[src/rtl/imem_loader.sv]
// Boot loader: streams a program image into instruction memory,
// holding the core in reset until the image is complete.
module imem_loader #(
  parameter int unsigned DEPTH     = 1024,
  parameter logic [31:0] BASE_ADDR = 32'h0,
  parameter int unsigned STRIDE    = 4,
  localparam int unsigned CW       = $clog2(DEPTH + 1)
) (
  input  logic          clock,
  input  logic          reset,
  input  logic          start,
  input  logic          in_valid,
  input  logic [31:0]   in_data,
  input  logic          in_last,
  output logic          in_ready,
  output logic [31:0]   mem_address,
  output logic          mem_write_enable,
  output logic [31:0]   mem_write_data,
  output logic          mem_read_enable,
  output logic          cpu_reset_n,
  output logic          done,
  output logic          error,
  output logic [CW-1:0] word_count,
  output logic [31:0]   checksum
);

  typedef enum logic [2:0] {
    IDLE,
    LOAD,
    FLUSH,
    DONE,
    ERROR
  } state_t;

  localparam logic [CW-1:0] MAXW = CW'(DEPTH);
  localparam logic [31:0]   STEP = 32'(STRIDE);

  state_t      state_q;
  state_t      state_d;
  logic [31:0] wr_ptr;
  logic        accept;
  logic        room;
  logic        wr;
  logic        clr;

  assign in_ready = (state_q == LOAD);
  assign accept   = in_valid && in_ready;
  assign room     = (word_count < MAXW);
  assign wr       = accept && room;

  // A new load may only begin from a quiescent state.
  assign clr = start && (state_q == IDLE ||
                         state_q == DONE ||
                         state_q == ERROR);

  always_ff @(posedge clock) begin
    if (reset) begin
      state_q <= IDLE;
    end else begin
      state_q <= state_d;
    end
  end

  always_comb begin
    state_d = state_q;
    unique case (state_q)
      IDLE: begin
        if (start) state_d = LOAD;
      end
      LOAD: begin
        if (accept) begin
          if (!room)       state_d = ERROR;
          else if (in_last) state_d = FLUSH;
        end
      end
      FLUSH: begin
        state_d = DONE;
      end
      DONE, ERROR: begin
        if (start) state_d = LOAD;
      end
      default: begin
        state_d = IDLE;
      end
    endcase
  end

  // wr_ptr tracks the next write address so no multiplier is needed.
  always_ff @(posedge clock) begin
    if (reset) begin
      mem_write_enable <= 1'b0;
      mem_address      <= 32'h0;
      mem_write_data   <= 32'h0;
      word_count       <= '0;
      checksum         <= 32'h0;
      wr_ptr           <= BASE_ADDR;
    end else begin
      mem_write_enable <= wr;
      if (clr) begin
        word_count <= '0;
        checksum   <= 32'h0;
        wr_ptr     <= BASE_ADDR;
      end else if (wr) begin
        mem_address    <= wr_ptr;
        mem_write_data <= in_data;
        wr_ptr         <= wr_ptr + STEP;
        word_count     <= word_count + 1'b1;
        checksum       <= checksum + in_data;
      end
    end
  end

  assign done            = (state_q == DONE);
  assign error           = (state_q == ERROR);
  assign cpu_reset_n     = done;
  assign mem_read_enable = 1'b0;

endmodule

[config.mk]
export PLATFORM = ihp-sg13g2
export DESIGN_NAME = imem_loader
export DESIGN_NICKNAME = d
export VERILOG_FILES = /design/src/rtl/imem_loader.sv
export SDC_FILE = /design/constraint.sdc
export NUM_CORES = 1
export LEC_CHECK = 0
export ABC_AREA = 1
export BUFFER_PORTS_ARGS = -buffer_cell sg13g2_buf_2
export CORE_ASPECT_RATIO = 0.75
export CORE_MARGIN = 25
export CORE_UTILIZATION = 55
export DETAILED_ROUTE_END_ITERATION = 8
export PLACE_DENSITY = 0.81
export SLEW_MARGIN = 10
export SYNTH_ARGS = -nofsm -noshare
export SYNTH_HDL_FRONTEND = slang
export SYNTH_SLANG_ARGS = --single-unit
[constraint.sdc]
create_clock -name clock -period 2.2 [get_ports clock]
set_input_delay 0 -clock clock [delete_from_list [all_inputs] [get_ports clock]]
set_output_delay 0 -clock clock [all_outputs]
set_load 0.02 [all_outputs]
[ihp-sg13g2_excerpts/config.mk]
# Excerpt of ihp-sg13g2/config.mk
# A value set with ?= is a default, which the design's own settings replace.
export DONT_USE_CELLS += \
sg13g2_lgcp_1 \
sg13g2_sighold \
sg13g2_slgcp_1 \
sg13g2_dfrbp_2
export MIN_ROUTING_LAYER    ?= Metal2
export MAX_ROUTING_LAYER    ?= Metal5
[ihp-sg13g2_excerpts/tech.lef]
# Excerpt of ihp-sg13g2/lef/sg13g2_tech.lef
LAYER Metal2
  TYPE ROUTING ;
  DIRECTION VERTICAL ;
  PITCH 0.48 ;
  WIDTH 0.20 ;
END Metal2
LAYER Metal3
  TYPE ROUTING ;
  DIRECTION HORIZONTAL ;
  PITCH 0.42 ;
  WIDTH 0.20 ;
END Metal3
LAYER Metal4
  TYPE ROUTING ;
  DIRECTION VERTICAL ;
  PITCH 0.48 ;
  WIDTH 0.20 ;
END Metal4
LAYER Metal5
  TYPE ROUTING ;
  DIRECTION HORIZONTAL ;
  PITCH 0.42 ;
  WIDTH 0.20 ;
END Metal5
# Excerpt of ihp-sg13g2/lef/sg13g2_stdcell.lef
SITE CoreSite
  CLASS CORE ;
  SIZE 0.48 BY 3.78 ;
END CoreSite
[ihp-sg13g2_excerpts/setRC.tcl]
# Excerpt of ihp-sg13g2/setRC.tcl
# Resistance in kohm and capacitance in pF, per um of wire. Final timing uses extracted values instead.
set_layer_rc -layer Metal2 -resistance 2.53519E-03 -capacitance 1.69121E-04
set_layer_rc -layer Metal3 -resistance 1.54329E-03 -capacitance 1.82832E-04
set_layer_rc -layer Metal4 -resistance 6.31424E-04 -capacitance 1.66454E-04
set_layer_rc -layer Metal5 -resistance 6.84051E-04 -capacitance 8.57431E-05
set_wire_rc -signal -resistance 2.07259E-03 -capacitance 1.73072E-04
set_wire_rc -clock -resistance 2.48603E-03 -capacitance 1.44812E-04
[ihp-sg13g2_excerpts/cells.lib]
/* Parts of the Liberty data used for synthesis and timing (excerpt, values as in the source). It
   holds, for a selection of cell families, the type with the most total area after synthesis (run
   1). It also covers part of the worst setup path after synthesis (run 1). Some of that path's arcs
   have their delay table, with only the index points near the path's slews and loads. Further
   tables are examples, with their first few index points only. Other cells, attributes and tables
   are omitted. */
/* ihp-sg13g2/lib/sg13g2_stdcell_typ_1p20V_25C.lib */
library (sg13g2_stdcell_typ_1p20V_25C) {
  delay_model : table_lookup;
  capacitive_load_unit (1,pf);
  leakage_power_unit : "1pW";
  time_unit : "1ns";
  voltage_unit : "1V";
  input_threshold_pct_fall : 50;
  input_threshold_pct_rise : 50;
  nom_temperature : 25;
  nom_voltage : 1.2;
  output_threshold_pct_fall : 50;
  output_threshold_pct_rise : 50;
  slew_lower_threshold_pct_fall : 20;
  slew_lower_threshold_pct_rise : 20;
  slew_upper_threshold_pct_fall : 80;
  slew_upper_threshold_pct_rise : 80;
  operating_conditions (sg13g2_stdcell_typ_1p20V_25C) {
    process : 1;
    temperature : 25;
    voltage : 1.2;
  }
  lu_table_template (TIMING_DELAY_7x7ds1) {
    variable_1 : input_net_transition;
    variable_2 : total_output_net_capacitance;
  }
  power_lut_template (passive_POWER_7x1ds1) {
    variable_1 : input_transition_time;
  }
  cell (sg13g2_a21oi_1) {
    area : 9.072;
    cell_leakage_power : 114.477;
    pin (Y) {
      direction : "output";
      function : "!((A1*A2)+B1)";
      max_capacitance : 0.3;
    }
    pin (A1) {
      direction : "input";
      capacitance : 0.00301392;
      rise_capacitance : 0.00298592;
      fall_capacitance : 0.00304192;
    }
    pin (A2) {
      direction : "input";
      capacitance : 0.00304949;
      rise_capacitance : 0.00309582;
      fall_capacitance : 0.00300316;
    }
    pin (B1) {
      direction : "input";
      capacitance : 0.00287829;
      rise_capacitance : 0.0029488;
      fall_capacitance : 0.00280779;
    }
  }
  cell (sg13g2_a21oi_2) {
    area : 14.5152;
    pin (Y) {
      direction : "output";
      function : "!((A1*A2)+B1)";
      max_capacitance : 0.6;
      timing () {
        related_pin : "A1";
        timing_sense : negative_unate;
        timing_type : combinational;
        cell_fall (TIMING_DELAY_7x7ds1) {
          index_1 ("0.0186, 0.0966, 0.174");
          index_2 ("0.001, 0.0468");
          values ( \
            "0.0360945, 0.133629", \
            "0.0637239, 0.17566", \
            "0.0806653, 0.212489" \
          );
        }
      }
    }
    pin (A1) {
      direction : "input";
      capacitance : 0.00581304;
      rise_capacitance : 0.00575811;
      fall_capacitance : 0.00586796;
    }
    pin (A2) {
      direction : "input";
      capacitance : 0.00608028;
      rise_capacitance : 0.00617136;
      fall_capacitance : 0.0059892;
    }
    pin (B1) {
      direction : "input";
      capacitance : 0.00564011;
      rise_capacitance : 0.00578165;
      fall_capacitance : 0.00549856;
    }
  }
  cell (sg13g2_dfrbpq_1) {
    area : 48.9888;
    cell_leakage_power : 510.516;
    pin (Q) {
      direction : "output";
      function : "IQ";
      max_capacitance : 0.3;
      timing () {
        related_pin : "CLK";
        timing_sense : non_unate;
        timing_type : rising_edge;
        cell_rise (TIMING_DELAY_7x7ds1) {
          index_1 ("0.0186, 0.0966, 0.174");
          index_2 ("0.0234, 0.039");
          values ( \
            "0.221556, 0.264872", \
            "0.259702, 0.303134", \
            "0.28525, 0.328671" \
          );
        }
      }
    }
    pin (CLK) {
      direction : "input";
      capacitance : 0.00276968;
      rise_capacitance : 0.00296935;
      fall_capacitance : 0.00253673;
      internal_power () {
        rise_power (passive_POWER_7x1ds1) {
          index_1 ("0.0186, 0.0966, 0.174");
          values ( \
            "0.0110468, 0.0106605, 0.0106869" \
          );
        }
      }
    }
    pin (D) {
      direction : "input";
      capacitance : 0.00141962;
      rise_capacitance : 0.00140953;
      fall_capacitance : 0.00142972;
    }
    pin (RESET_B) {
      direction : "input";
      capacitance : 0.00508666;
      rise_capacitance : 0.00509659;
      fall_capacitance : 0.00507838;
    }
    ff (IQ,IQN) {
      clear : "RESET_B'";
      clocked_on : "CLK";
      next_state : "D";
    }
  }
  cell (sg13g2_nand2_1) {
    area : 7.2576;
    pin (Y) {
      direction : "output";
      function : "!(A*B)";
      max_capacitance : 0.3;
      timing () {
        related_pin : "A";
        timing_sense : negative_unate;
        timing_type : combinational;
        cell_rise (TIMING_DELAY_7x7ds1) {
          index_1 ("0.0186, 0.0966");
          index_2 ("0.001, 0.0234");
          values ( \
            "0.022718, 0.0868603", \
            "0.0437056, 0.129513" \
          );
        }
      }
    }
    pin (A) {
      direction : "input";
      capacitance : 0.00288593;
      rise_capacitance : 0.00292764;
      fall_capacitance : 0.00284422;
    }
    pin (B) {
      direction : "input";
      capacitance : 0.00297812;
      rise_capacitance : 0.00309603;
      fall_capacitance : 0.0028602;
    }
  }
  cell (sg13g2_nand2_2) {
    area : 10.8864;
    pin (Y) {
      direction : "output";
      function : "!(A*B)";
      max_capacitance : 0.6;
      timing () {
        related_pin : "A";
        timing_sense : negative_unate;
        timing_type : combinational;
        cell_rise (TIMING_DELAY_7x7ds1) {
          index_1 ("0.0186, 0.0966, 0.174");
          index_2 ("0.001, 0.0468");
          values ( \
            "0.0204448, 0.0866931", \
            "0.0389719, 0.129352", \
            "0.0479238, 0.162963" \
          );
        }
        cell_fall (TIMING_DELAY_7x7ds1) {
          index_1 ("0.0186, 0.0966, 0.174");
          index_2 ("0.001, 0.0468, 0.078");
          values ( \
            "0.027759, 0.128487, 0.194985", \
            "0.0486642, 0.169885, 0.237191", \
            "0.0604594, 0.205843, 0.277278" \
          );
        }
      }
    }
    pin (A) {
      direction : "input";
      capacitance : 0.00559162;
      rise_capacitance : 0.00568422;
      fall_capacitance : 0.00549903;
    }
    pin (B) {
      direction : "input";
      capacitance : 0.00571313;
      rise_capacitance : 0.00595231;
      fall_capacitance : 0.00547395;
    }
  }
  cell (sg13g2_nand3_1) {
    area : 9.072;
    pin (Y) {
      direction : "output";
      function : "!(A*B*C)";
      max_capacitance : 0.3;
      timing () {
        related_pin : "A";
        timing_sense : negative_unate;
        timing_type : combinational;
        cell_rise (TIMING_DELAY_7x7ds1) {
          index_1 ("0.0186, 0.0966");
          index_2 ("0.001, 0.0234");
          values ( \
            "0.0256186, 0.0893872", \
            "0.0492942, 0.132368" \
          );
        }
      }
    }
    pin (A) {
      direction : "input";
      capacitance : 0.00287977;
      rise_capacitance : 0.00291574;
      fall_capacitance : 0.0028438;
    }
    pin (B) {
      direction : "input";
      capacitance : 0.00300949;
      rise_capacitance : 0.00311491;
      fall_capacitance : 0.00290407;
    }
    pin (C) {
      direction : "input";
      capacitance : 0.00297917;
      rise_capacitance : 0.00310025;
      fall_capacitance : 0.00285809;
    }
  }
  cell (sg13g2_o21ai_1) {
    area : 9.072;
    cell_leakage_power : 126.64;
    pin (Y) {
      direction : "output";
      function : "!((A1+A2)*B1)";
      max_capacitance : 0.3;
      timing () {
        related_pin : "A1";
        timing_sense : negative_unate;
        timing_type : combinational;
        cell_rise (TIMING_DELAY_7x7ds1) {
          index_1 ("0.0186, 0.0966");
          index_2 ("0.001, 0.0234");
          values ( \
            "0.0668415, 0.223627", \
            "0.0953483, 0.256032" \
          );
        }
      }
    }
    pin (A1) {
      direction : "input";
      capacitance : 0.00337155;
      rise_capacitance : 0.00346418;
      fall_capacitance : 0.00327892;
    }
    pin (A2) {
      direction : "input";
      capacitance : 0.0033406;
      rise_capacitance : 0.00352754;
      fall_capacitance : 0.00315366;
    }
    pin (B1) {
      direction : "input";
      capacitance : 0.00320963;
      rise_capacitance : 0.00329962;
      fall_capacitance : 0.00311964;
    }
  }
}
# --- After elaboration in Yosys (flattened, before gate mapping) ---
# Cells that the tools add are included.
classes:
  magnitude_cmp: 1
  n_bitwise: 1
  n_mul: 0
  reduce_logical: 10
  eq_ne: 7
  div_mod_pow: 0
  muxes: 5
  add_sub_neg: 3
  shifts: 0
ops:
  columns: ["operator", "count"]
  rows:
  - ["$add A32 B3 Y32 const B", 1]
  - ["$add A32 B32 Y32", 1]
  - ["$mux W3", 4]
  - ["$add A11 B1 Y11 const B", 1]
  - ["$lt A11 B11 Y1 const B", 1]
  - ["$pmux W3 S3", 1]
  - ["$eq A3 B2 Y1 const B", 2]
  - ["$ne A2 B1 Y1 const B", 2]
  - ["$eq A3 B1 Y1 const B", 1]
  - ["$eq A3 B3 Y1 const B", 1]
  - ["$logic_and A1 B1 Y1", 3]
  - ["$logic_not A3 Y1", 1]
  - ["$ne A3 B3 Y1 const B", 1]
  - ["$reduce_and A3 Y1", 1]
  - ["$reduce_or A3 Y1", 1]
  - ["$logic_or A1 B1 Y1", 2]
  - ["$reduce_and A2 Y1", 1]
  - ["$reduce_or A2 Y1", 1]
  - ["$not A1 Y1", 1]
totals:
  latchBits: 0
  word_cells: 34
  output_inout_bits: 113
  in_bits: 37
  reg_bits: 143
  romBits: 0
  mem_count: 0
  mem_bits_rw: 0

# --- Longest topological paths before layout ---
# Gate-level depths: netlist (run 1).
depth:
  depth_word: 6
  ltp_mapped: 31
  ltp_nobuf: 31

# --- Worst setup path after synthesis (run 1) ---
# No wires, ideal clock.
synth_path:
  kind: "register to register"
  startpoint: "reg checksum[0]"
  endpoint: "reg checksum[31]"
  required_ns: 2.075
  synth_period_minus_slack_ns: 2.120
  setup_slack_ns: 0.080
  setup_time_ns: 0.125
  arrival_ns: 1.994
  path_stages_with_launch: 30
  path_buffers: 0
  path_cell_list: "dfrbpq_1 > nand2_2 > o21ai_1 > nand2_2 > nand3_1 > nand3_1 > nand2_2 > nand3_1 > nand2_2 > nand3_1 > nand3_1 > nand3_1 > nand2b_2 > nand3_1 > nand2_2 > nand2_2 > nand2b_2 > nand2_2 > nand2_2 > nand2_2 > nand2_2 > nand2_2 > nand2_2 > nand2_2 > nand2_2 > nand2_2 > nand2_1 > nand2_2 > nand2_2 > a21oi_2"
synth_via:
  elab_chain_cells: 1
synth_lines:
  columns: ["element", "line_no", "rtl"]
  rows:
  - ["from (decl)", "24", "output logic [31:0] checksum"]
  - ["from (signal assigned)", "108", "checksum <= checksum + in_data;"]
  - ["$add A32 B32 Y32", "108", null]
# Every way passes these cells.
# A chain may end at the register's enable or synchronous reset.

# --- Final worst setup path (run 1) ---
# Ends and elaborated chain as after synthesis.

# --- Use of the excerpt's cells after synthesis (run 1) ---
synth_cell_usage:
  columns: ["cell", "count", "total_area_um2"]
  rows:
  - ["dfrbpq_1", 139, 6809.4]
  - ["a21oi_1", 116, 1052.4]
  - ["o21ai_1", 95, 861.8]
  - ["nand2_1", 89, 645.9]
  - ["nand2_2", 40, 435.5]
  - ["nand3_1", 16, 145.2]
  - ["a21oi_2", 2, 29.0]
  - ["other types (25)", 401, 3206.0]
  - ["total", 898, 13185.2]

# --- Cell delays on the worst setup path before layout (run 1) ---
# No wires, ideal clock.
synth_launch:
  kind: "register to register"
  launch_clock_arrival_ns: 0.0000
synth_arcs:
  columns: ["cell", "pins", "edge_in_out", "input_transition_ns", "output_load_pF", "cell_delay_ns"]
  rows:
  - ["dfrbpq_1", "CLK -> Q", "rise -> rise", 0.0000, 0.0312, 0.2341]
  - ["nand2_2", "B -> Y", "rise -> fall", 0.1344, 0.0089, 0.0848]
  - ["o21ai_1", "A1 -> Y", "fall -> rise", 0.0509, 0.0108, 0.1479]
  - ["nand2_2", "A -> Y", "rise -> fall", 0.1427, 0.0057, 0.0696]
  - ["nand3_1", "A -> Y", "fall -> rise", 0.0506, 0.0058, 0.0508]
  - ["nand3_1", "A -> Y", "rise -> fall", 0.0506, 0.0083, 0.1006]
  - ["nand2_2", "A -> Y", "fall -> rise", 0.0963, 0.0059, 0.0486]
  - ["nand3_1", "A -> Y", "rise -> fall", 0.0376, 0.0112, 0.1136]
  - ["nand2_2", "A -> Y", "fall -> rise", 0.1173, 0.0058, 0.0516]
  - ["nand3_1", "A -> Y", "rise -> fall", 0.0408, 0.0083, 0.0969]
  - ["nand3_1", "A -> Y", "fall -> rise", 0.0949, 0.0059, 0.0669]
  - ["nand3_1", "A -> Y", "rise -> fall", 0.0534, 0.0084, 0.1022]
  - ["[... 6 more ...]", null, null, null, null, null]
  - ["nand2_2", "A -> Y", "fall -> rise", 0.0332, 0.0109, 0.0392]
  - ["nand2_2", "A -> Y", "rise -> fall", 0.0418, 0.0055, 0.0445]
  - ["nand2_2", "A -> Y", "fall -> rise", 0.0349, 0.0109, 0.0397]
  - ["nand2_2", "A -> Y", "rise -> fall", 0.0420, 0.0055, 0.0445]
  - ["nand2_2", "A -> Y", "fall -> rise", 0.0349, 0.0137, 0.0441]
  - ["nand2_2", "A -> Y", "rise -> fall", 0.0474, 0.0055, 0.0461]
  - ["nand2_2", "A -> Y", "fall -> rise", 0.0343, 0.0165, 0.0482]
  - ["nand2_2", "A -> Y", "rise -> fall", 0.0575, 0.0057, 0.0495]
  - ["nand2_1", "A -> Y", "fall -> rise", 0.0366, 0.0057, 0.0420]
  - ["nand2_2", "A -> Y", "rise -> fall", 0.0486, 0.0055, 0.0465]
  - ["nand2_2", "A -> Y", "fall -> rise", 0.0384, 0.0058, 0.0327]
  - ["a21oi_2", "A1 -> Y", "rise -> fall", 0.0377, 0.0014, 0.0438]
synth_path_end:
  arrival_ns: 1.9943
  required_ns: 2.0746
  setup_slack_ns: 0.0803

==> flow_results.org, run 1 <==
** Power and ir drop
- Largest voltage drop on the vdd net :: 10.70 mV
- Leakage power of the design :: 470.9 nW
- Overall power consumption after layout is estimated at 8.781 mW.
- Power spread over the standard cell area amounts to 487.3 nW/um^2.

** Clock network
- Clock Tree Buf Depth :: 3
- After clock tree synthesis, the clock-pin slew on the worst setup and hold paths is 0.02 ns.
- The number of clock buffers added by TritonCTS is 49.
- The clock reaches the later pin of the worst-skew pair after 0.37 ns.
- The H-tree was split into 5 levels.
- TritonCTS built the clock tree.
- Sink count of the clock tree :: 139
- The cell sitting at the root of the clock tree is a sg13g2_buf_8.

** Floorplanning
- Pin placement for this block handled 150 I/O pins.
- Die outline area :: 42120 sq um
- Initial core utilization :: 0.5596
- Total core area :: 23560 sq um
- The floorplan step set the die height to 184.1 um.
- Well-tap cell count :: 0
- The die is 228.8 um wide.
- # rows :: 35

** Final layout
- Once layout is done, the placed cells without fillers occupy 18020 sq um.
- Final net count :: 1348
- Final Instance Count excl. Fillers :: 1320
- Fill count :: 1051
- For this run, the share of the core covered by cells in the final layout is 0.7648.
- Share of post-route cells with drive strength above 1 :: 0.1970
- Relative to the synthesized area, the layout overhead comes to 36.66%.
- Most common cell after layout, fill and taps aside :: sg13g2_buf_2
- The number of antenna diodes in the final layout is 0.
- In the layout the commonest cells are sg13g2_buf_2, sg13g2_inv_1, sg13g2_tiehi.

** Timing
- Across all hold checks on the routed design, the worst slack comes to 0.02044 ns.
- Setup repair after global routing could not meet its margin everywhere.
- Timing would allow up to 456.2 MHz.
- Worst Setup Slack, final :: 0.007987 ns
- Summed negative setup slack over all endpoints :: 0 ns
- The number of max-fanout violations in the final report is 1.
- At the pin with the least slew margin, the transition time is 0.4875 ns.
- The final hold violation count was 0.
- Number of pins with negative max-slew slack in the final report :: 0
- Ratio of final minimum period to clock period :: 0.9964
- Clock skew :: 0.009657 ns
- In this run the tightest slew margin relative to its limit is 0.8056.
- Total setup violations reported at the end of the flow :: 0
- Shortest clock period the worst path allows after layout :: 2.192 ns

** Run
- MaxCap Viol Count :: 0

** Critical path
- Dominant cell type by count on the critical path :: sg13g2_nand2_2
- Nature of the critical path startpoint :: flip-flop
- The startpoint identified for the worst register-to-register timing path is checksum[0].
- Gate family responsible for the most delay along the worst path :: simple AND/OR/NAND/NOR gates
- Worst EP required :: 2.44 ns
- Data arrival time of the worst path :: 2.44 ns
- The largest individual stage delay along the critical path comes from the cell sg13g2_dfrbpq_1.
- STA classifies the critical path endpoint as a flip-flop.
- On the worst path, the slowest cell contributes a delay of 0.18 ns.
- Max Fanout on Critical Path :: 3
- Counting cells, the worst reg-to-reg path comes to 29.
- Together, buffers and inverters on the worst path number 0.
- By startpoint and endpoint, the worst setup path is classified as flip-flop to flip-flop.
- The worst register-to-register path ends at checksum[31].
- Reg2Reg Setup Slack :: 0.008 ns

** Placed design
- Summing all placed instances gives a cell area of 15650 sq um.
- The congestion estimate from routability-driven global placement came to 0.5320.
- Timing analysis after detailed placement gives a worst setup slack of -0.05001 ns.
- Detailed Place HPWL :: 22.31 mm
- IO Port Bufs :: 146
- Placed cell count :: 1203

** Min path
- Worst min-delay path class :: primary input to flip-flop
- For hold timing, the worst endpoint is state_q[0].
- The worst hold path passes through 5 cells.
- The worst hold path begins at start.

** Outcome
- Violated checks :: max-fanout violations
- Run status :: finished, violations left

** Global routing
- Via count of the first global-routing pass :: 7128
- Entering global routing, the biggest net connects 17 pins.
- Combined global-route utilization of all metal layers :: 0.09292
- The first global-routing pass estimated 46.04 mm of wire.
- Aggregate global routing overflow :: 0
- Number of antenna violations at the first check in global routing :: 0

** Routing
- Dividing the detail-routed wire length by the instance count gives 22.40 um.
- Total Metal3 wirelength after detailed routing :: 13.02 mm
- Using the TritonRoute via totals, the vias-per-cell ratio works out to 5.235.
- The routed layout has 6910 vias.
- Remaining antenna violation count after routing :: 0
- The first routing iteration left 359 violations.
- Metal4 routed WL :: 503 um
- For this block, wires on Metal2 add up to 16.04 mm.
- Count of TritonRoute iterations in the first routing pass :: 4
- For this run, design rule violations remaining after detail routing come to 0.
- After detailed routing, the total wire length is 29.57 mm.

** Yosys
- For this run, the number of Yosys warnings is 1.
- Synthesis instantiated 32 different standard cells from the library.
- Number of instances in the synthesized netlist :: 898
- Summed over all instances, the cell type with the most area after synthesis is sg13g2_dfrbpq_1.
- Area share of the largest cell type after synthesis :: 0.5164
- Yosys attributes the largest share of cell area to sg13g2_dfrbpq_1, sg13g2_a21oi_1, sg13g2_o21ai_1.
- Summing every instance area after synthesis gives 13190 sq um.
- A synthesized cell averages 14.68 sq um.
- For this run, the register share of the synthesized area comes to 0.5164.
- Synthesis inferred 139 register bits.
synth_stat cells:
| master | number |
|---|---|
| sg13g2_dfrbpq_1 | 139 |
| sg13g2_inv_1 | 131 |
| sg13g2_a21oi_1 | 116 |
| sg13g2_o21ai_1 | 95 |
| sg13g2_nand2_1 | 89 |
| sg13g2_nor2_1 | 88 |
| sg13g2_nor3_1 | 43 |
| sg13g2_nand2_2 | 40 |
| sg13g2_buf_1 | 39 |
| sg13g2_nand2b_1 | 17 |
| sg13g2_nand3_1 | 16 |
| sg13g2_xor2_1 | 16 |
| sg13g2_xnor2_1 | 15 |
| sg13g2_nor2b_1 | 9 |
| sg13g2_nand4_1 | 8 |
| sg13g2_and2_1 | 7 |
| sg13g2_nor4_1 | 5 |
| sg13g2_a221oi_1 | 3 |
| sg13g2_and3_1 | 3 |
| sg13g2_nor2_2 | 3 |
| sg13g2_a21oi_2 | 2 |
| sg13g2_nand2b_2 | 2 |
| sg13g2_nand3b_1 | 2 |
| sg13g2_nor3_2 | 2 |
| sg13g2_a22oi_1 | 1 |
| sg13g2_buf_8 | 1 |
| sg13g2_inv_2 | 1 |
| sg13g2_inv_4 | 1 |
| sg13g2_nor2b_2 | 1 |
| sg13g2_or2_1 | 1 |
| sg13g2_tiehi | 1 |
| sg13g2_tielo | 1 |
how the worst max path moves through the flow:
stage                               to  depth (start not counted)         from
after floorplan           checksum[31]                         29  checksum[0]
after global placement    checksum[30]                         31  checksum[0]
after detailed placement  checksum[31]                         29  checksum[1]
after CTS                 checksum[31]                         29  checksum[0]
after global routing      checksum[29]                         29  checksum[0]
final                     checksum[31]                         29  checksum[0]
worst reg2reg max path, delay by kind of cell, from the launching register on:
kind,cells,stage delay (ns)
and+or+nand+nor,27,1.73
AOI/OAI and AO/OA,2,0.20
DFF,1,0.18
metal layers:
layer,vias to the layer above,part of all wire,track usage
Metal5,-,0.00037,0
Metal1,3712,-,-
Metal4,3,0.017,0
Metal3,122,0.44,0.1506
Metal2,3073,0.54,0.2292
registers in the layout (all words and copies together) (netlist names):
signal / count
mem_address: 30
mem_write_data: 32
word_count: 11
state_q: 3
wr_ptr: 30
mem_write_enable: 1
checksum: 32
report_power, final:
group,switching [mW],internal [mW]
Combinational,0.998,0.606
Clock,0.927,2.17
Sequential,0.161,3.92
Total,2.09,6.70
what timing repair did:
action | in CTS | in global routing
hold buffers | 37 | 0
endpoints found under the hold margin | 49 | 0
pin swaps | 1 | 5
setup endpoints to repair | 5 | 18
gates resized for setup | 1 | 11
setup buffers | 4 | 16
cell type report:
cell class              instances  area [sq um]  area share
repair buffers                262          2504      0.1390
tie cells                     142          1031     0.05719
flip-flops and latches        139          6811      0.3780
inverters                     133         731.2     0.04058
clock inverters                11         59.88    0.003323
clock buffers                  49          1504     0.08348
multi-input cells             584          5378      0.2985
cells by family (layout without fill, tap and decap cells):
group | Yosys count | in the layout | share of synthesized area
other cells | 2 | 142 | 0.001101
flops | 139 | 139 | 0.5164
simple gates | 336 | 336 | 0.2181
compound gates | 217 | 217 | 0.1515
xor+xnor | 31 | 31 | 0.03413
buf+inv | 173 | 455 | 0.07871
Note: power is estimated with default switching activity, not from simulation.
==> run 2: changes to the inputs <==
CORE_ASPECT_RATIO = 2   (was 0.75)
PLACE_DENSITY = 0.93   (was 0.81)
==> run 2 against run 1 <==
Setup slack got worse by 0.26 ns. Clock-buffer cell count unchanged. Largest cell class unchanged. Critical path type unchanged. Combinational power increased by 7%. Final area increased by 2.7%. Sequential cell count unchanged. Register-to-register slack got worse by 0.26 ns. Utilization increased by 2.3 points. The flow finishes with violations (max-fanout violations, negative setup slack). First-iteration DRC count increased by 110%. Critical endpoint unchanged. Sequential power about the same.
==> flow_results.org, run 2 (synthesis results as in run 1) <==
** Outcome
- Run status :: finished, violations left
- The checks that failed: max-fanout violations, negative setup slack.

** Power and ir drop
- Fraction of power spent switching nets :: 0.2477 (+0.01016)
- Flop pwr share :: 0.459 (-0.006)
- The cell area power density came to 482.9 nW/um^2 (-0.92%).
- The proportion of power drawn by combinational gates is 0.192 (+0.009).
- The maximum VDD drop is 7.384 mV (-31%).
- Leakage power of the design :: 464.0 nW (-1.5%)
- The cell-internal power was 6.719 mW (+0.36%).
- Sw power :: 2.212 mW (+6.1%)
- The portion of total power attributed to the clock network was 0.349 (-0.003).

** Routing
- Max Used Layer :: Metal5
- The count of routing violations after the opening detailed-route iteration came to 761 (+110%).
- The routed length on Metal2 is 19.10 mm (+19%).
- Via density per instance :: 5.724 (+9.3%)
- The total number of vias came to 7870 (+14%).
- Final WL :: 35.83 mm (+21%)
- Remaining antenna violation count after routing :: 0 (unchanged)
- # DRC :: 0 (unchanged)
- The Metal4 wirelength from detailed routing is 3.309 mm (+560%).
- Total Metal3 wirelength after detailed routing :: 13.41 mm (+3.0%)
- The average detailed-routed wire length per instance is 26.06 um (+16%).
- The number of optimization iterations in the first detailed-route pass was 4 (unchanged).

** Final layout
- Fill count :: 894 (-15%)
- In the final layout, the registers with the most flip-flops are checksum x32, mem_write_data x32.
- In the layout the commonest cells are sg13g2_buf_2, sg13g2_tiehi, sg13g2_inv_1.
- Most common cell after layout, fill and taps aside :: sg13g2_buf_2
- Final net count :: 1403 (+4.1%)
- Area growth from synthesis to layout :: 40.29%
- Share of post-route cells with drive strength above 1 :: 0.2015 (+0.004485)
- The total inserted antenna cells is 0 (unchanged).

** Timing
- Shortest clock period the worst path allows after layout :: 2.456 ns (+0.2639 ns)
- Clock skew :: 0.01199 ns (+0.002333 ns)
- The final hold violation count is 0 (unchanged).
- Ratio of final minimum period to clock period :: 1.116 (+0.1199)
- The worst-case setup margin in the final layout came to -0.2559 ns (-0.2639 ns).
- Setup repair after global routing could not meet its margin everywhere.
- The actual slew at the worst max-slew pin is 0.4181 ns (-0.06943 ns).
- Worst relative slew slack :: 0.8333 (+0.02769)
- Number of max-fanout violations in the final report :: 1 (unchanged)
- The final sum of negative setup slack came to -1.969 ns (-1.969 ns).
- The highest clock rate is 407.2 MHz (-11%).
- The number of max-slew violations in the final report came to 0 (unchanged).
- The count of endpoints failing setup in the final report is 13 (+13).

** Clock network
- TritonCTS built the clock tree.
- The total clock sinks came to 139 (unchanged).
- The clock latency of the later-clocked register in the worst-skew pair is 0.37 ns (about the same).
- Clock Tree Buf Depth :: 3 (unchanged)
- The clock buffer count from CTS came to 49 (unchanged).
- Clock root buffer :: sg13g2_buf_8
- H-tree depth :: 5 (unchanged)
- The CTS clock-pin slew for the worst setup and hold paths was 0.02 ns (about the same).

** Global routing
- The total grt overflow is 0 (unchanged).
- The first-pass GRT wire length came to 51.00 mm (+11%).
- Via count of the first global-routing pass :: 7304 (+2.5%)
- The total routing resource utilization after global routing is 0.1040 (+0.01109).
- The maximum number of pins on one net before global-route repair is 17 (unchanged).
- Number of antenna violations at the first check in global routing :: 0 (unchanged)

** Floorplanning
- The height of the die was 269.0 um (+46%).
- The total die area was 42900 sq um (+1.8%).
- Well-tap cell count :: 0 (unchanged)
- The number of top-level design ports is 150 (unchanged).
- The placeable core area was 23480 sq um (-0.35%).
- The starting density of the core came to 0.5616 (+0.001990).
- # rows :: 57 (+63%)
- The width of the die came to 159.5 um (-30%).

** Critical path
- Nature of the critical path startpoint :: flip-flop
- The highest net fanout along the worst path is 3 (unchanged).
- The biggest cell delay along the critical path is 0.19 ns (about the same).
- STA classifies the critical path endpoint as a flip-flop.
- Crit Path Category :: flip-flop to flip-flop
- In this design, the critical path's most frequently occurring cell is sg13g2_nand2_2.
- Worst EP required :: 2.44 ns (about the same)
- Worst-path cell with the longest stage delay :: sg13g2_dfrbpq_2
- Data arrival time of the worst path :: 2.70 ns (+0.26 ns)

** Placed design
- Worst slack at placement :: -0.1248 ns (-0.07480 ns)
- Final estimated routing congestion in global placement :: 0.5438 (+2.2%)
- IO Port Bufs :: 146 (unchanged)
- Detailed Place HPWL :: 22.47 mm (+0.74%)

** Min path
- Worst min-delay path class :: primary input to flip-flop

** Run
- MaxCap Viol Count :: 0 (unchanged)
-- run 2: cell count changes in the layout (fill, tap and decap cells not counted), moves of 2 or more --
| cell | change |
|---|---|
| sg13g2_nor2b_2 | -2 |
| sg13g2_dfrbpq_1 | -5 |
| sg13g2_nor2b_1 | +2 |
| sg13g2_nor3_2 | +2 |
| sg13g2_buf_2 | +4 |
| sg13g2_inv_2 | +4 |
| sg13g2_dlygate4sd3_1 | +2 |
| sg13g2_buf_1 | +49 |
| sg13g2_nor4_1 | -2 |
| sg13g2_inv_1 | -4 |
| sg13g2_dfrbpq_2 | +5 |
| sg13g2_nor3_1 | -2 |
| sg13g2_nor4_2 | +2 |
-- run 2: cell type report --
| type | instances | area, sq um | area share |
|---|---|---|---|
| timing repair buffer | 317 | 2928 | 0.1583 |
| multi-input combinational | 584 | 5416 | 0.2928 |
| sequential | 139 | 6820 | 0.3687 |
| clock inverter | 11 | 59.88 | 0.003237 |
| tie | 142 | 1031 | 0.05571 |
| clock buffer | 49 | 1504 | 0.08131 |
| inverter | 133 | 738.5 | 0.03992 |
-- run 2: timing repair --
item / in CTS / in global routing
gates resized for setup: 3 / 27
endpoints found under the setup margin: 7 / 20
pin swaps: 7 / 22
setup buffers: 29 / 32
endpoints found under the hold margin: 48 / 0
hold buffers: 39 / 0
-- run 2: worst paths after layout --
kind                  startpoint        endpoint  slack [ns]  depth (start not counted)
setup reg to reg     checksum[0]    checksum[31]       -0.26                         30
setup / recovery     checksum[0]    checksum[31]       -0.26                         30
hold / removal             start      state_q[0]        0.03                          5
hold reg to reg   mem_address[3]  mem_address[3]        0.29                          2
-- run 2: power groups by stage --
stage               logic (mW)  registers, mW  clock network [mW]
detailed placement        1.53           4.11                   0
finish                    1.71           4.10                3.12
floorplan                0.777           4.26                   0
CTS                       1.64           4.09                3.11
global placement          1.49           4.10                   0
global route              1.87           4.13                3.26
-- run 2: critical path, delay by kind of cell, from the launching register on --
family / cells / cell delay [ns]
buffers and inverters: 1 / 0.12
and+or+nand+nor: 27 / 1.82
DFF: 1 / 0.19
AOI/OAI and AO/OA: 2 / 0.23
-- run 2: routing by layer --
layer   GRT usage  up-vias
Metal3     0.1381      425
Metal1          -     3816
Metal5          0        -
Metal4   0.009560        2
Metal2     0.2865     3627
-- run 2: through the flow --
stage                     hold WS (ns)  cell area [sq um]  cells  total power [mW]  utilization
after global routing          0.005291              18500   1375             9.258       0.7879
after floorplan                0.09945              14200   1038             5.036            -
after global placement          0.1792              15760   1218             5.590       0.6711
after detailed placement        0.1740              15760   1218             5.643       0.6711
final                          0.03003              18500   1375             8.932       0.7879
after CTS                      0.01719              18180   1346             8.843       0.7742
==> run 3: changes to the inputs <==
CELL_PAD_IN_SITES_DETAIL_PLACEMENT = 0   (was unset)
CELL_PAD_IN_SITES_GLOBAL_PLACEMENT = 1   (was unset)
CORE_UTILIZATION = 44   (was 55)
PLACE_DENSITY = 0.95   (was 0.93)
==> run 3 against run 2 <==
The flow still finishes with violations (max-fanout violations, negative setup slack). Non-clock buffer count down 10. Clock power hardly changed. Clock skew fell by 0.0053 ns. Setup slack improved by 0.065 ns. Sequential power hardly changed. Die area is 18% higher. Sequential share of layout area increased by 0.21 points. Power shrank 0.37%. Final area down 0.69%. First-iteration DRC count decreased by 46%. Via count fell by 9.6%. Clock-buffer cell count unchanged.
==> flow_results.org, run 3 (synthesis results as in run 1) <==
** Global routing
- Aggregate global routing overflow :: 0 (unchanged)
- Number of antenna violations at the first check in global routing :: 0 (unchanged)
- Combined global-route utilization of all metal layers :: 0.08423 (-0.01977)
- The first-pass GRT wire length was 48.05 mm (-5.8%).
- The via count of the first global-routing pass is 6931 (-5.1%).
- Maximum number of pins on one net before global-route repair :: 17 (unchanged)

** Routing
- The routed wire length on Metal3 came to 11.99 mm (-11%).
- Via density per instance :: 5.215 (-8.9%)
- The number of antenna-violating nets in the routed design came to 0 (unchanged).
- The routed length on Metal2 came to 18.85 mm (-1.3%).
- # DRC :: 0 (unchanged)
- The average detailed-routed wire length per instance came to 23.21 um (-11%).
- Total via count after detailed routing :: 7118 (-9.6%)
- The Metal4 wirelength from detailed routing was 835 um (-75%).
- Final WL :: 31.68 mm (-12%)
- Count of TritonRoute iterations in the first routing pass :: 4 (unchanged)
- The count of routing violations after the opening detailed-route iteration was 410 (-46%).

** Clock network
- Clock root buffer :: sg13g2_buf_8
- Clock tree from TritonCTS :: done
- The clock buffer count from CTS came to 49 (unchanged).
- H-tree depth :: 5 (unchanged)
- The largest buffer count on any clock path came to 3 (unchanged).
- Clock insertion delay at the later pin of the skew report :: 0.37 ns (about the same)
- The CTS clock-pin slew for the worst setup and hold paths was 0.03 ns (about the same).
- The total clock sinks is 139 (unchanged).

** Floorplanning
- Top Ports :: 150 (unchanged)
- The starting density of the core was 0.4470 (-0.1146).
- Vertical extent of the die :: 294.8 um (+9.6%)
- Die outline area :: 50830 sq um (+18%)
- The width of the die was 172.4 um (+8.1%).
- Total core area :: 29490 sq um (+26%)
- The number of cell rows was 64 (+12%).
- The number of tap cells added at floorplan is 0 (unchanged).

** Final layout
- The share of cells above drive strength 1 came to 0.2022 (+0.0007433).
- Number of antenna cells inserted :: 0 (unchanged)
- The largest registers in the layout are checksum x32, mem_write_data x32.
- Final Instance Count excl. Fillers :: 1365 (-0.73%)
- Leaving out fill and tap cells, the most frequent cell in the layout is sg13g2_buf_2.
- Fill count :: 1556 (+74%)
- The area of combinational cells with multiple inputs is 5389 sq um (-0.50%).
- Total area of sequential cells :: 6811 sq um (-0.13%)
- Final net count :: 1393 (-0.71%)
- End-of-flow core utilization :: 0.6228 (-0.1651)
- From synthesis to final layout, the design area changed by 39.33%.
- The library cells used most frequently in the layout, excluding fill and tap cells, are sg13g2_buf_2, sg13g2_inv_1, sg13g2_tiehi.

** Placed design
- Final estimated routing congestion in global placement :: 0.5132 (-5.6%)
- The count of buffers from port buffering is 146 (unchanged).
- Worst slack at placement :: -0.08202 ns (+0.04279 ns)
- The sum of net half-perimeters after detailed placement was 23.71 mm (+5.5%).
- Placed cell count :: 1220 (+0.16%)

** Timing
- Ratio of final minimum period to clock period :: 1.087 (-0.02943)
- The highest clock rate was 418.2 MHz (+2.7%).
- The final hold violation count came to 0 (unchanged).
- Worst relative slew slack :: 0.8094 (-0.02387)
- The worst clock skew came to 0.006731 ns (-0.005259 ns).
- Total setup violations reported at the end of the flow :: 9 (-4)
- The worst-case setup margin in the final layout came to -0.1911 ns (+0.06474 ns).
- The number of max-slew violations in the final report came to 0 (unchanged).
- Measured slew at the worst slew-check pin :: 0.4780 ns (+0.05985 ns)
- The final sum of negative setup slack is -1.224 ns (+0.7449 ns).
- The number of max-fanout violations in the final report is 1 (unchanged).
- The worst slack on hold paths is 0.02671 ns (-0.003313 ns).
- Setup repair after global routing could not meet its margin everywhere.
- Shortest clock period the worst path allows after layout :: 2.391 ns (-0.06474 ns)

** Critical path
- In this run the worst setup path begins at checksum[0].
- The highest net fanout along the worst path is 2 (-1).
- Dominant cell type by count on the critical path :: sg13g2_nand2_2
- Data arrival time of the worst path :: 2.64 ns (-0.06 ns)
- STA classifies the critical path endpoint as a flip-flop.
- Worst-path cell with the longest stage delay :: sg13g2_dfrbpq_2
- STA classifies the critical path startpoint as a flip-flop.
- Worst EP required :: 2.45 ns (about the same)
- The biggest cell delay along the critical path is 0.19 ns (about the same).
- Crit Path Category :: flip-flop to flip-flop
- Worst r2r src :: checksum[0]

** Run
- MaxCap Viol Count :: 0 (unchanged)

** Min path
- Hold path startpoint :: in_last
- Worst min-delay path class :: primary input to flip-flop

** Power and ir drop
- Largest voltage drop on the vdd net :: 7.306 mV (-1.1%)
- The leakage power figure came to 811.7 nW (+75%).
- The cell area power density came to 484.4 nW/um^2 (+0.32%).

** Outcome
- Violated checks :: max-fanout violations, negative setup slack
- Run status :: finished, violations left
-- run 3: cell count changes in the layout (fill, tap and decap cells not counted), sizes merged --
cell,change
buf,-6
dlygate4sd3,-4
-- run 3: area by class of cell --
type	instances	area share
sequential	139	0.3708
multi-input combinational	584	0.2933
timing repair buffer	307	0.1549
clock buffer	49	0.08188
tie	142	0.05610
inverter	133	0.03980
clock inverter	11	0.003259
-- run 3: layer usage --
metal,track usage,share of wire,vias to the layer above
Metal5,0,0,-
Metal1,-,-,3801
Metal3,0.1112,0.38,150
Metal2,0.2391,0.60,3167
Metal4,0.0002647,0.026,0
-- run 3: critical path: cells and delay by family (launching register included) --
family	cells	cell delay, ns
buf+inv	2	0.15
simple gates	30	1.76
compound gates	1	0.17
flops	1	0.19
-- run 3: path summary, 6_finish.rpt --
| check | endpoint | slack [ns] | depth (start not counted) |
|---|---|---|---|
| setup / recovery | checksum[30] | -0.19 | 33 |
| hold / removal | state_q[0] | 0.03 | 5 |
| setup reg to reg | checksum[30] | -0.19 | 33 |
| hold reg to reg | mem_address[3] | 0.29 | 2 |
-- run 3: what timing repair did --
action / in CTS / in global routing
pin swaps: 2 / 11
endpoints found under the hold margin: 47 / 0
hold buffers: 35 / 0
gates resized for setup: 2 / 25
setup buffers: 49 / 13
endpoints found under the setup margin: 6 / 22
-- run 3: through the flow --
stage,total power [mW],area [sq um]
floorplan,5.036,14200
global placement,5.619,15770
detailed placement,5.646,15770
CTS,8.900,18270
global route,9.262,18370
finish,8.899,18370
-- run 3: where the power goes --
| part | total [mW] | switching, mW | internal [mW] |
|---|---|---|---|
| logic | 1.70 | 1.05 | 0.652 |
| registers | 4.08 | 0.155 | 3.92 |
| clock network | 3.12 | 0.954 | 2.17 |
